## src/rtl/wb_ctrl_pkg.sv

```systemverilog
// Shared constants, FSM state type and fixed-point helpers for the white-balance
// control scheduler.
package wb_ctrl_pkg;

  localparam logic [1:0] AUTO_GW     = 2'd0;
  localparam logic [1:0] AUTO_R      = 2'd1;
  localparam logic [1:0] MANUAL      = 2'd2;
  localparam logic [1:0] CALIBRATION = 2'd3;

  localparam logic [1:0] MANUAL_RED   = 2'd0;
  localparam logic [1:0] MANUAL_GREEN = 2'd1;
  localparam logic [1:0] MANUAL_BLUE  = 2'd2;

  localparam logic [2:0] ADDR_MODE   = 3'd0;
  localparam logic [2:0] ADDR_R      = 3'd1;
  localparam logic [2:0] ADDR_G      = 3'd2;
  localparam logic [2:0] ADDR_B      = 3'd3;
  localparam logic [2:0] ADDR_CAL    = 3'd4;
  localparam logic [2:0] ADDR_STATUS = 3'd5;

  typedef enum logic [1:0] {StIdle, StCommit, StReadWait, StReadRsp} state_t;

  function automatic longint unsigned fixed_one(int unsigned fract);
    return longint'(1) << fract;
  endfunction

  // Value given in units of 1e-4, rounded to nearest at the requested fraction.
  function automatic longint unsigned fixed_scale(int unsigned val_e4, int unsigned fract);
    return ((longint'(val_e4) << fract) + 64'd5000) / 64'd10000;
  endfunction

endpackage

```

## src/rtl/wb_ctrl_scheduler.sv

```systemverilog
// CSR front-end for the white-balance corrector: shadows coefficient/mode writes,
// commits them at frame start, aligns calibration strobes and arbitrates readback.
module wb_ctrl_scheduler
  import wb_ctrl_pkg::*;
#(
  parameter int unsigned COEF_WIDTH   = 20,
  parameter int unsigned FRACT_WIDTH  = 10,
  parameter bit          APPLY_ON_SOF = 1'b1,
  parameter int unsigned READ_LAT     = 2
) (
  input  logic                  clk_i,
  input  logic                  rst_n_i,
  input  logic                  sof_i,
  input  logic                  csr_valid_i,
  input  logic                  csr_we_i,
  input  logic [2:0]            csr_addr_i,
  input  logic [COEF_WIDTH-1:0] csr_wdata_i,
  output logic                  csr_ready_o,
  output logic                  csr_rvalid_o,
  output logic [COEF_WIDTH-1:0] csr_rdata_o,
  output logic [1:0]            mode_o,
  output logic [1:0]            man_sel_o,
  output logic [COEF_WIDTH-1:0] man_coef_o,
  output logic                  man_lock_o,
  output logic                  cal_stb_o,
  input  logic [COEF_WIDTH-1:0] cur_coef_i
);

  localparam logic [COEF_WIDTH-1:0] FixedOne = COEF_WIDTH'(fixed_one(FRACT_WIDTH));
  localparam logic [COEF_WIDTH-1:0] RInit    = COEF_WIDTH'(fixed_scale(24433, FRACT_WIDTH));
  localparam logic [COEF_WIDTH-1:0] BInit    = COEF_WIDTH'(fixed_scale(14082, FRACT_WIDTH));
  localparam int unsigned CntW = (READ_LAT > 1) ? $clog2(READ_LAT + 1) : 1;

  state_t                state_q, state_d;
  logic [1:0]            mode_sh_q, mode_sh_d;
  logic [COEF_WIDTH-1:0] coef_sh_q [3];
  logic [COEF_WIDTH-1:0] coef_sh_d [3];
  logic [3:0]            dirty_q, dirty_d;
  logic                  cal_pend_q, cal_pend_d;
  logic [CntW-1:0]       cnt_q, cnt_d;
  logic [1:0]            mode_q, mode_d;
  logic [1:0]            man_sel_q, man_sel_d;
  logic [COEF_WIDTH-1:0] man_coef_q, man_coef_d;
  logic                  man_lock_q, man_lock_d;
  logic                  cal_stb_q, cal_stb_d;
  logic [COEF_WIDTH-1:0] rdata_q, rdata_d;

  logic idle, commit_go, accept, cal_set, picked;

  assign idle      = (state_q == StIdle);
  assign commit_go = idle && (dirty_q != 4'b0) && (sof_i || !APPLY_ON_SOF);
  // Dropping ready while a commit starts keeps a same-cycle request from being lost.
  assign csr_ready_o = rst_n_i && idle && !commit_go;
  assign accept      = csr_valid_i && csr_ready_o;

  assign csr_rvalid_o = (state_q == StReadRsp);
  assign csr_rdata_o  = rdata_q;
  assign mode_o       = mode_q;
  assign man_sel_o    = man_sel_q;
  assign man_coef_o   = man_coef_q;
  assign man_lock_o   = man_lock_q;
  assign cal_stb_o    = cal_stb_q;

  always_comb begin
    state_d    = state_q;
    mode_sh_d  = mode_sh_q;
    coef_sh_d  = coef_sh_q;
    dirty_d    = dirty_q;
    cal_pend_d = cal_pend_q;
    cnt_d      = cnt_q;
    mode_d     = mode_q;
    man_sel_d  = man_sel_q;
    man_coef_d = man_coef_q;
    man_lock_d = 1'b0;
    cal_stb_d  = 1'b0;
    rdata_d    = rdata_q;
    cal_set    = 1'b0;
    picked     = 1'b0;

    unique case (state_q)
      StIdle: begin
        if (commit_go) begin
          state_d = StCommit;
        end else if (accept && csr_we_i) begin
          if (csr_addr_i == ADDR_MODE) begin
            mode_sh_d  = csr_wdata_i[1:0];
            dirty_d[0] = 1'b1;
          end
          for (int unsigned i = 0; i < 3; i++) begin
            if (csr_addr_i == 3'(i + 1)) begin
              coef_sh_d[i]   = csr_wdata_i;
              dirty_d[i + 1] = 1'b1;
            end
          end
          cal_set = (csr_addr_i == ADDR_CAL);
        end else if (accept) begin
          if (csr_addr_i inside {ADDR_R, ADDR_G, ADDR_B}) begin
            man_sel_d = csr_addr_i[1:0] - 2'd1;
            cnt_d     = CntW'(READ_LAT);
            state_d   = StReadWait;
          end else begin
            unique case (csr_addr_i)
              ADDR_MODE:   rdata_d = COEF_WIDTH'(mode_q);
              ADDR_STATUS: rdata_d = COEF_WIDTH'({!idle, cal_pend_q, dirty_q});
              default:     rdata_d = '0;
            endcase
            state_d = StReadRsp;
          end
        end
      end
      StCommit: begin
        // One dirty item per cycle, MODE first, then R, G, B.
        if (dirty_q[0]) begin
          mode_d     = mode_sh_q;
          dirty_d[0] = 1'b0;
        end else begin
          for (int unsigned i = 0; i < 3; i++) begin
            if (!picked && dirty_q[i + 1]) begin
              picked         = 1'b1;
              man_sel_d      = 2'(i);
              man_coef_d     = coef_sh_q[i];
              man_lock_d     = 1'b1;
              dirty_d[i + 1] = 1'b0;
            end
          end
        end
        if (dirty_d == 4'b0) state_d = StIdle;
      end
      StReadWait: begin
        cnt_d = cnt_q - CntW'(1);
        if (cnt_q <= CntW'(1)) begin
          rdata_d = cur_coef_i;
          state_d = StReadRsp;
        end
      end
      StReadRsp: state_d = StIdle;
      default:   state_d = StIdle;
    endcase

    if (sof_i && cal_pend_q && (mode_q == CALIBRATION) && (state_q != StCommit)) begin
      cal_stb_d  = 1'b1;
      cal_pend_d = 1'b0;
    end
    if (cal_set) cal_pend_d = 1'b1;
  end

  always_ff @(posedge clk_i) begin
    if (!rst_n_i) begin
      state_q      <= StIdle;
      mode_sh_q    <= AUTO_GW;
      coef_sh_q[0] <= RInit;
      coef_sh_q[1] <= FixedOne;
      coef_sh_q[2] <= BInit;
      dirty_q      <= 4'b0;
      cal_pend_q   <= 1'b0;
      cnt_q        <= '0;
      mode_q       <= AUTO_GW;
      man_sel_q    <= MANUAL_RED;
      man_coef_q   <= '0;
      man_lock_q   <= 1'b0;
      cal_stb_q    <= 1'b0;
      rdata_q      <= '0;
    end else begin
      state_q    <= state_d;
      mode_sh_q  <= mode_sh_d;
      coef_sh_q  <= coef_sh_d;
      dirty_q    <= dirty_d;
      cal_pend_q <= cal_pend_d;
      cnt_q      <= cnt_d;
      mode_q     <= mode_d;
      man_sel_q  <= man_sel_d;
      man_coef_q <= man_coef_d;
      man_lock_q <= man_lock_d;
      cal_stb_q  <= cal_stb_d;
      rdata_q    <= rdata_d;
    end
  end

endmodule

```

## config.mk

```make
export PLATFORM = asap7
export DESIGN_NAME = wb_ctrl_scheduler
export DESIGN_NICKNAME = d
export VERILOG_FILES = /design/src/rtl/wb_ctrl_pkg.sv /design/src/rtl/wb_ctrl_scheduler.sv
export SDC_FILE = /design/constraint.sdc
export NUM_CORES = 1
export LEC_CHECK = 0
export ABC_AREA = 1
export ABC_CLOCK_PERIOD_IN_PS = 711
export BUFFER_PORTS_ARGS = -buffer_cell BUFx2_ASAP7_75t_R
export CORE_MARGIN = 1.2
export CORE_UTILIZATION = 35
export CORNER = TC
export DETAILED_ROUTE_END_ITERATION = 10
export HOLD_SLACK_MARGIN = 12.0
export PLACE_DENSITY_LB_ADDON = 0.15
export SYNTH_ARGS = -nofsm -noshare
export SYNTH_HDL_FRONTEND = slang
export SYNTH_SLANG_ARGS = --single-unit
```

## constraint.sdc

```tcl
# times in ps, capacitances in fF
create_clock -name clk_i -period 711 [get_ports clk_i]
set_input_delay 106.65 -clock clk_i [delete_from_list [all_inputs] [get_ports clk_i]]
set_output_delay 106.65 -clock clk_i [all_outputs]
set_load 10 [all_outputs]
```

==> results of run 1 <==
==> routing by layer <==
layer | GRT usage, % | vias to the layer above | wire length (um)
M2 | 17.1 | 3444 | 879
M6 | 0 | 0 | 0
M3 | 13.9 | 249 | 972
M5 | 2.22 | 0 | 69
M4 | 2.04 | 57 | 124
M7 | 0 | - | 0
M1 | - | 2460 | -
==> logic make-up after synthesis <==
group	after synthesis	share of synthesized area (%)
flip-flops	117	36.6
AO/OA/AOI/OAI	268	34.4
adder cells (fa/ha/maj)	1	0.141
AND/OR/NAND/NOR	166	19.9
buffers and inverters	133	9.02
==> worst max-delay path, stage by stage, from the launching register on <==
cell,delay (ps)
DFFHQNx1,99
NOR2x1,89
NAND2x1,51
OAI21x1,21
NOR2x1,19
INVx1,13
NOR2x1,56
BUFx3,58
NAND3x1,17
AOI21x1,15
==> Yosys cell counts, drive strengths merged <==
| cell type | instances | area [um2] |
|---|---|---|
| AND3 | 19 | 1.66 |
| NAND3 | 38 | 6.49 |
| AOI21 | 87 | 10.1 |
| OA21 | 21 | 2.14 |
| DFFHQN | 117 | 34.1 |
| INV | 81 | 3.60 |
| OR3 | 4 | 0.350 |
| AO32 | 1 | 0.117 |
| AOI211 | 2 | 0.350 |
| AOI22 | 2 | 0.292 |
| AO21 | 30 | 2.62 |
| NOR3 | 1 | 0.292 |
| BUF | 52 | 4.81 |
| AO22 | 3 | 0.394 |
| MAJ | 1 | 0.131 |
| OA211 | 2 | 0.233 |
| OR5 | 1 | 0.117 |
| AND2 | 5 | 0.437 |
| NOR2 | 31 | 2.89 |
| AOI221 | 20 | 4.08 |
| OAI21 | 100 | 11.7 |
| NAND2 | 67 | 6.33 |
==> stage by stage <==
stage / worst slack [ps] / cell area (um2) / total power [mW]
5_1_grt: 224 / 107 / 0.827
3_3_place_gp: 234 / 99.6 / 0.567
4_1_cts: 246 / 107 / 0.806
6_report: 243 / 107 / 0.800
3_5_place_dp: 229 / 99.9 / 0.573
2_1_floorplan: 372 / 93.3 / 0.536
==> final cells by class <==
class                           count  area, um2
Sequential cell                   117       34.1
Multi-Input combinational cell    435       50.7
Inverter                           81       3.60
Timing Repair Buffer              106       8.02
Clock inverter                     13       2.78
Tap cell                          118       3.44
Fill cell                        1275        152
Clock buffer                       19       4.01
==> sequential cells by signal (all words and copies together) (netlist names) <==
signal       flops
cal_pend_q       1
cal_stb_o        1
cnt_q            2
coef_sh_q       60
csr_rdata_o     20
dirty_q          4
man_coef_o      20
man_lock_o       1
man_sel_o        2
mode_o           2
mode_sh_q        2
state_q          2
==> power by group through the flow <==
stage	Sequential, mW	Clock (mW)	Combinational, mW
after floorplan	0.245	0	0.292
after global placement	0.253	0	0.314
after detailed placement	0.254	0	0.320
after CTS	0.247	0.239	0.320
after global routing	0.248	0.246	0.334
final	0.247	0.236	0.317
==> worst min path at each step <==
stage                                from            end  slack [ps]  cells after the start
final                      csr_wdata_i[3]  coef_sh_q[23]          50                      3
after CTS                  csr_wdata_i[3]  coef_sh_q[23]          48                      3
after global routing      csr_wdata_i[15]  coef_sh_q[35]          47                      3
after global placement      coef_sh_q[54]  coef_sh_q[54]          53                      1
after floorplan             coef_sh_q[14]  coef_sh_q[14]          51                      1
after detailed placement    coef_sh_q[16]  coef_sh_q[16]          53                      1
==> key figures, run 1 <==
Status
  • Outcome: complete, no violations

Place
  • Gpl congestion: 0.537
  • Post-DP HPWL: 1450 um
  • DP Cell Count: 857
  • Input/output buffers: 95

Floorplanning
  • Die Width: 18.7 um
  • Die area: approximately 350 um2
  • Core box area: 259 um2
  • Boundary Pins: 96
  • Die height: 18.7 um
  • Initial core utilization: 36.0%
  • Rows: 59

Setup path
  • R2R setup slack: 243 ps
  • R2r worst-path depth: 9
  • Crit path from: state_q[1]
  • Crit path capture: csr_rdata_o[17]
  • Crit path required time: 774 ps
  • Element type at the critical path end: flip-flop
  • Reg2Reg Launch Point: state_q[1]
  • CP Launch Type: flip-flop
  • Max FO, Critical Path: 15
  • CP Data Arrival Time: 530 ps
  • CP Class: flip-flop to flip-flop
  • Worst r2r dst: csr_rdata_o[17]

STA
  • Setup TNS: 0 ps
  • RSZ-0062 raised after global routing: false
  • Fin crit share: ~66%
  • Layout Skew: between 5 and 6 ps
  • Hold Worst Slack: 49.6 ps
  • Worst-Margin Slew: 263 ps
  • Final Max Tran Viols: 0
  • Final hold vios: 0
  • Max Fclk: 2140 MHz
  • Slew margin rel.: 17.9%
  • Final setup violating endpoints: 0
  • Final min period: roughly 470 ps

Power and ir drop
  • Switching part of the total: 44.5%
  • Power share of the combinational group: 39.7%
  • Max VDD drop: between 2000 and 3000 uV
  • Power per standard cell area: 7500 nW/um2
  • Internal power of the cells: approximately 0.44 mW
  • Leakage: 91.5 nW
  • Sequential share of power: 30.8%
  • Psw: ~0.36 mW
  • Clock share of power: 29.5%

Clock tree
  • CTS tree: built
  • Clock Tree Root: BUFx4
  • Num CTS Buffers: 17
  • Hold Buf Count CTS: 0
  • Htree depth: 4
  • Longest Clk Path Bufs: 2
  • Setup bufs post-CTS: 0
  • CTS clock-pin slew for the worst setup and hold paths: 18 ps
  • Post-CTS sizing: 0
  • Worst-Skew Late Latency: approximately 85 ps
  • Clk sink count: 117

Global routing
  • Gr ovfl total: 0
  • Vias in the first global route: 5959
  • Aggregate global-route resource usage: ~7%
  • First-pass GRT wire length: 3170 um
  • Largest net degree at the start of global routing: 52

Route
  • 1st-iter DRT viols: 80
  • Vias per cell: 6.99
  • DR pass1 iterations: 4
  • Total routed wirelength: between 2000 and 2500 um
  • Remaining DRCs: 0
  • WL per Instance: approximately 2.3 um
  • Vias: ~6200
  • Routed Antenna Nets: 0

Layout
  • Commonest cells after routing, fill and taps aside: DFFHQNx1, OAI21x1, BUFx2, AOI21x1, INVx1
  • Share of cells above drive strength 1: 24.1%
  • Diodes inserted: 0
  • Layout area overhead: 14.4%
  • Commonest non-fill, non-tap cell in the layout: DFFHQNx1
  • Layout Nets: 806
  • Finished Layout Cells: 889
  • Fin util: 41.2%

Flow run
  • Max-cap violations: 0

Synth
  • Seq/Total Area, Yosys: 36.6%
  • Yosys warnings: 1
  • Avg Cell Area, Syn: roughly 0.14 um2
  • Synthesis-stage register bit count: between 100 and 150
  • Gate count after technology mapping: 685
  • Post-synthesis instance area: 93.3 um2
  • Count of cell types in the netlist: 30
  • Synthesized Nets: around 730

Hold path
  • Tightest Hold Check Type: input pin to flip-flop
No activity file was read; power rests on OpenSTA's default activity.
==> run 2, diff against run 1 <==
--- a/config.mk
+++ b/config.mk
@@ -6,7 +6,7 @@
 export NUM_CORES = 1
 export LEC_CHECK = 0
 export ABC_AREA = 1
-export ABC_CLOCK_PERIOD_IN_PS = 711
+export ABC_CLOCK_PERIOD_IN_PS = 450
 export BUFFER_PORTS_ARGS = -buffer_cell BUFx2_ASAP7_75t_R
 export CORE_MARGIN = 1.2
 export CORE_UTILIZATION = 35
==> constraint.sdc (replaced) <==
# times in ps, capacitances in fF
create_clock -name clk_i -period 450 [get_ports clk_i]
set_input_delay 67.5 -clock clk_i [delete_from_list [all_inputs] [get_ports clk_i]]
set_output_delay 67.5 -clock clk_i [all_outputs]
set_load 10 [all_outputs]
==> run 2 against run 1 <==
Effect of this change: sequential power increased by 58%; maximum frequency grew 18%; flip-flop and latch count is the same; first-iteration DRC count is 36% higher; via count about the same; clock power grew 72%; utilization grew 0.83 points; final cell count increased by 2.9%; critical path depth grew 1; global-route usage hardly changed; power increased by 64%.
==> key figures, run 2 (synthesis results as in run 1) <==
Route
  • Routed Antenna Nets: 0 (unchanged)
  • WL per Instance: 2.19 um (-5.0%)
  • Remaining DRCs: 0 (unchanged)
  • Vias: 6206 (-0.064%)
  • 1st-iter DRT viols: 109 (+36%)
  • Total routed wirelength: 2000 um (-2.2%)
  • Vias per cell: 6.78 (-2.9%)
  • DR pass1 iterations: 4 (unchanged)

STA
  • RSZ-0062 raised after global routing: false
  • Final min period: 397 ps (-70.3 ps)
  • Layout Skew: 5.45 ps (-0.0389 ps)
  • Final setup violating endpoints: 0 (unchanged)
  • Worst-Margin Slew: 278 ps (+15.1 ps)
  • Final Max Tran Viols: 0 (unchanged)
  • Final hold vios: 0 (unchanged)
  • Fin worst setup slack: 52.8 ps (-191 ps)
  • Setup TNS: 0 ps (unchanged)
  • Max Fclk: 2520 MHz (+18%)
  • Slew margin rel.: 13.2% (-4.7 points)
  • Fin crit share: 88.3% (+23 points)

Power and ir drop
  • Psw: 0.556 mW (+56%)
  • Switching part of the total: 42.4% (-2.1 points)
  • Max VDD drop: 5480 uV (+100%)
  • Leakage: 95.8 nW (+4.7%)
  • Power per standard cell area: 12000 nW/um2 (+61%)
  • Sequential share of power: 29.8% (-1.0 points)
  • Internal power of the cells: 0.754 mW (+70%)
  • Power share of the combinational group: 39.4% (-0.3 points)
  • Clock share of power: 30.9% (+1.4 points)

Status
  • Outcome: complete, no violations

Setup path
  • Crit path from: state_q[0]
  • CP Data Arrival Time: 461 ps (-69 ps)
  • CP Launch Type: flip-flop
  • Reg2Reg Launch Point: state_q[0]
  • R2R setup slack: 53 ps (-191 ps)
  • Element type at the critical path end: flip-flop
  • Worst r2r dst: csr_rdata_o[3]
  • Max FO, Critical Path: 20 (+5)
  • CP Cell Sequence: INVx2, NOR2x1, NAND2x1, OAI21x1, NOR2x1, INVx1, NOR2x1, BUFx3, NAND3x1, AOI21x1
  • Top cell by count, worst path: NOR2x1
  • Crit path required time: 514 ps (-260 ps)
  • CP Class: flip-flop to flip-flop
  • R2r worst-path depth: 10 (+1)
  • Slowest stage delay, CP: 102 ps (+4 ps)
  • Crit path capture: csr_rdata_o[3]
  • Critical path's slowest cell: DFFHQNx1

Floorplanning
  • Core box area: 259 um2 (unchanged)
  • Die height: 18.7 um (unchanged)
  • Rows: 59 (unchanged)
  • Die Width: 18.7 um (unchanged)
  • Initial core utilization: 36.0% (unchanged)
  • Boundary Pins: 96 (unchanged)
  • Die area: 351 um2 (unchanged)

Clock tree
  • Clk sink count: 117 (unchanged)
  • Setup bufs post-CTS: 0 (unchanged)
  • Worst-Skew Late Latency: 84 ps (about the same)
  • CTS clock-pin slew for the worst setup and hold paths: 15 ps (-2 ps)
  • Num CTS Buffers: 17 (unchanged)
  • CTS tree: built
  • Longest Clk Path Bufs: 2 (unchanged)
  • Htree depth: 4 (unchanged)
  • Clock Tree Root: BUFx4

Layout
  • Largest reg by FF count: coef_sh_q
  • Largest register FFs: 60 (unchanged)
  • Commonest non-fill, non-tap cell in the layout: DFFHQNx1
  • Diodes inserted: 0 (unchanged)
  • Share of cells above drive strength 1: 26.6% (+2.5 points)
  • Layout area overhead: 16.7%
  • Layout Nets: 832 (+3.2%)
  • Commonest cells after routing, fill and taps aside: DFFHQNx1, BUFx2, OAI21x1, AOI21x1, INVx1

Flow run
  • Max-cap violations: 0 (unchanged)

Global routing
  • Aggregate global-route resource usage: 7.20% (-0.011 points)
  • Vias in the first global route: 6034 (+1.3%)
  • Gr ovfl total: 0 (unchanged)
  • Largest net degree at the start of global routing: 67 (+29%)
  • First-pass GRT wire length: 3180 um (+0.19%)

Place
  • Pre-CTS setup slack: 70.5 ps (-159 ps)
  • Input/output buffers: 95 (unchanged)
  • Gpl congestion: 0.543 (+1.0%)
  • Post-DP HPWL: 1410 um (-2.6%)

Hold path
  • Tightest Hold Check Type: input pin to flip-flop
==> run 2: through the flow <==
| stage | instance area [um2] | utilization (%) | cells | hold WS (ps) | power (mW) |
|---|---|---|---|---|---|
| after global routing | 109 | 42.0 | 915 | 12.5 | 1.35 |
| final | 109 | 42.0 | 915 | 14.8 | 1.31 |
| after global placement | 101 | 39.0 | 866 | 52.6 | 0.916 |
| after detailed placement | 101 | 39.0 | 866 | 53.0 | 0.917 |
| after CTS | 109 | 42.0 | 914 | 12.1 | 1.32 |
| after floorplan | 93.3 | - | 685 | 51.0 | 0.848 |
==> run 2: metal layers <==
layer / share of wire (%) / track usage, % / routed length (um)
M3: 46 / 13.5 / 913
M2: 44 / 17.2 / 881
M5: 3.4 / 2.20 / 68
M7: 0 / 0 / 0
M6: 0 / 0 / 0
M4: 6.8 / 2.45 / 136
==> run 2: final cells by class <==
| cell class | count | area, um2 |
|---|---|---|
| clock buffers | 21 | 4.88 |
| flip-flops and latches | 117 | 34.1 |
| repair buffers | 132 | 10.3 |
| inverters | 81 | 3.60 |
| fillers | 1324 | 150 |
| well taps | 118 | 3.44 |
| clock inverters | 11 | 1.81 |
| multi-input cells | 435 | 50.7 |
==> run 2: worst min-delay path by stage <==
| stage | slack (ps) | startpoint | cells past startpoint | end |
|---|---|---|---|---|
| after CTS | 12 | csr_wdata_i[10] | 3 | coef_sh_q[50] |
| final | 15 | csr_wdata_i[19] | 3 | coef_sh_q[19] |
| after floorplan | 51 | coef_sh_q[14] | 1 | coef_sh_q[14] |
| after detailed placement | 53 | coef_sh_q[13] | 1 | coef_sh_q[13] |
| after global placement | 53 | coef_sh_q[17] | 1 | coef_sh_q[17] |
| after global routing | 12 | csr_wdata_i[19] | 3 | coef_sh_q[19] |
==> run 2: repair_timing <==
item | 4_1_cts | 5_1_grt
hold buffers | 16 | 1
hold endpoints to repair | 45 | 2
resized for setup | 0 | 0
==> run 2: worst max-delay path, delay by kind of cell, from the launching register on <==
family,cells,cell delay [ps]
buffers and inverters,3,120
AOI/OAI and AO/OA,2,34
DFF,1,102
and+or+nand+nor,5,107
==> run 2: power groups by stage <==
stage	sequential, mW	combinational [mW]	clock (mW)
floorplan	0.387	0.461	0
global placement	0.400	0.515	0
detailed placement	0.400	0.517	0
CTS	0.390	0.520	0.409
global route	0.392	0.542	0.421
finish	0.390	0.516	0.405
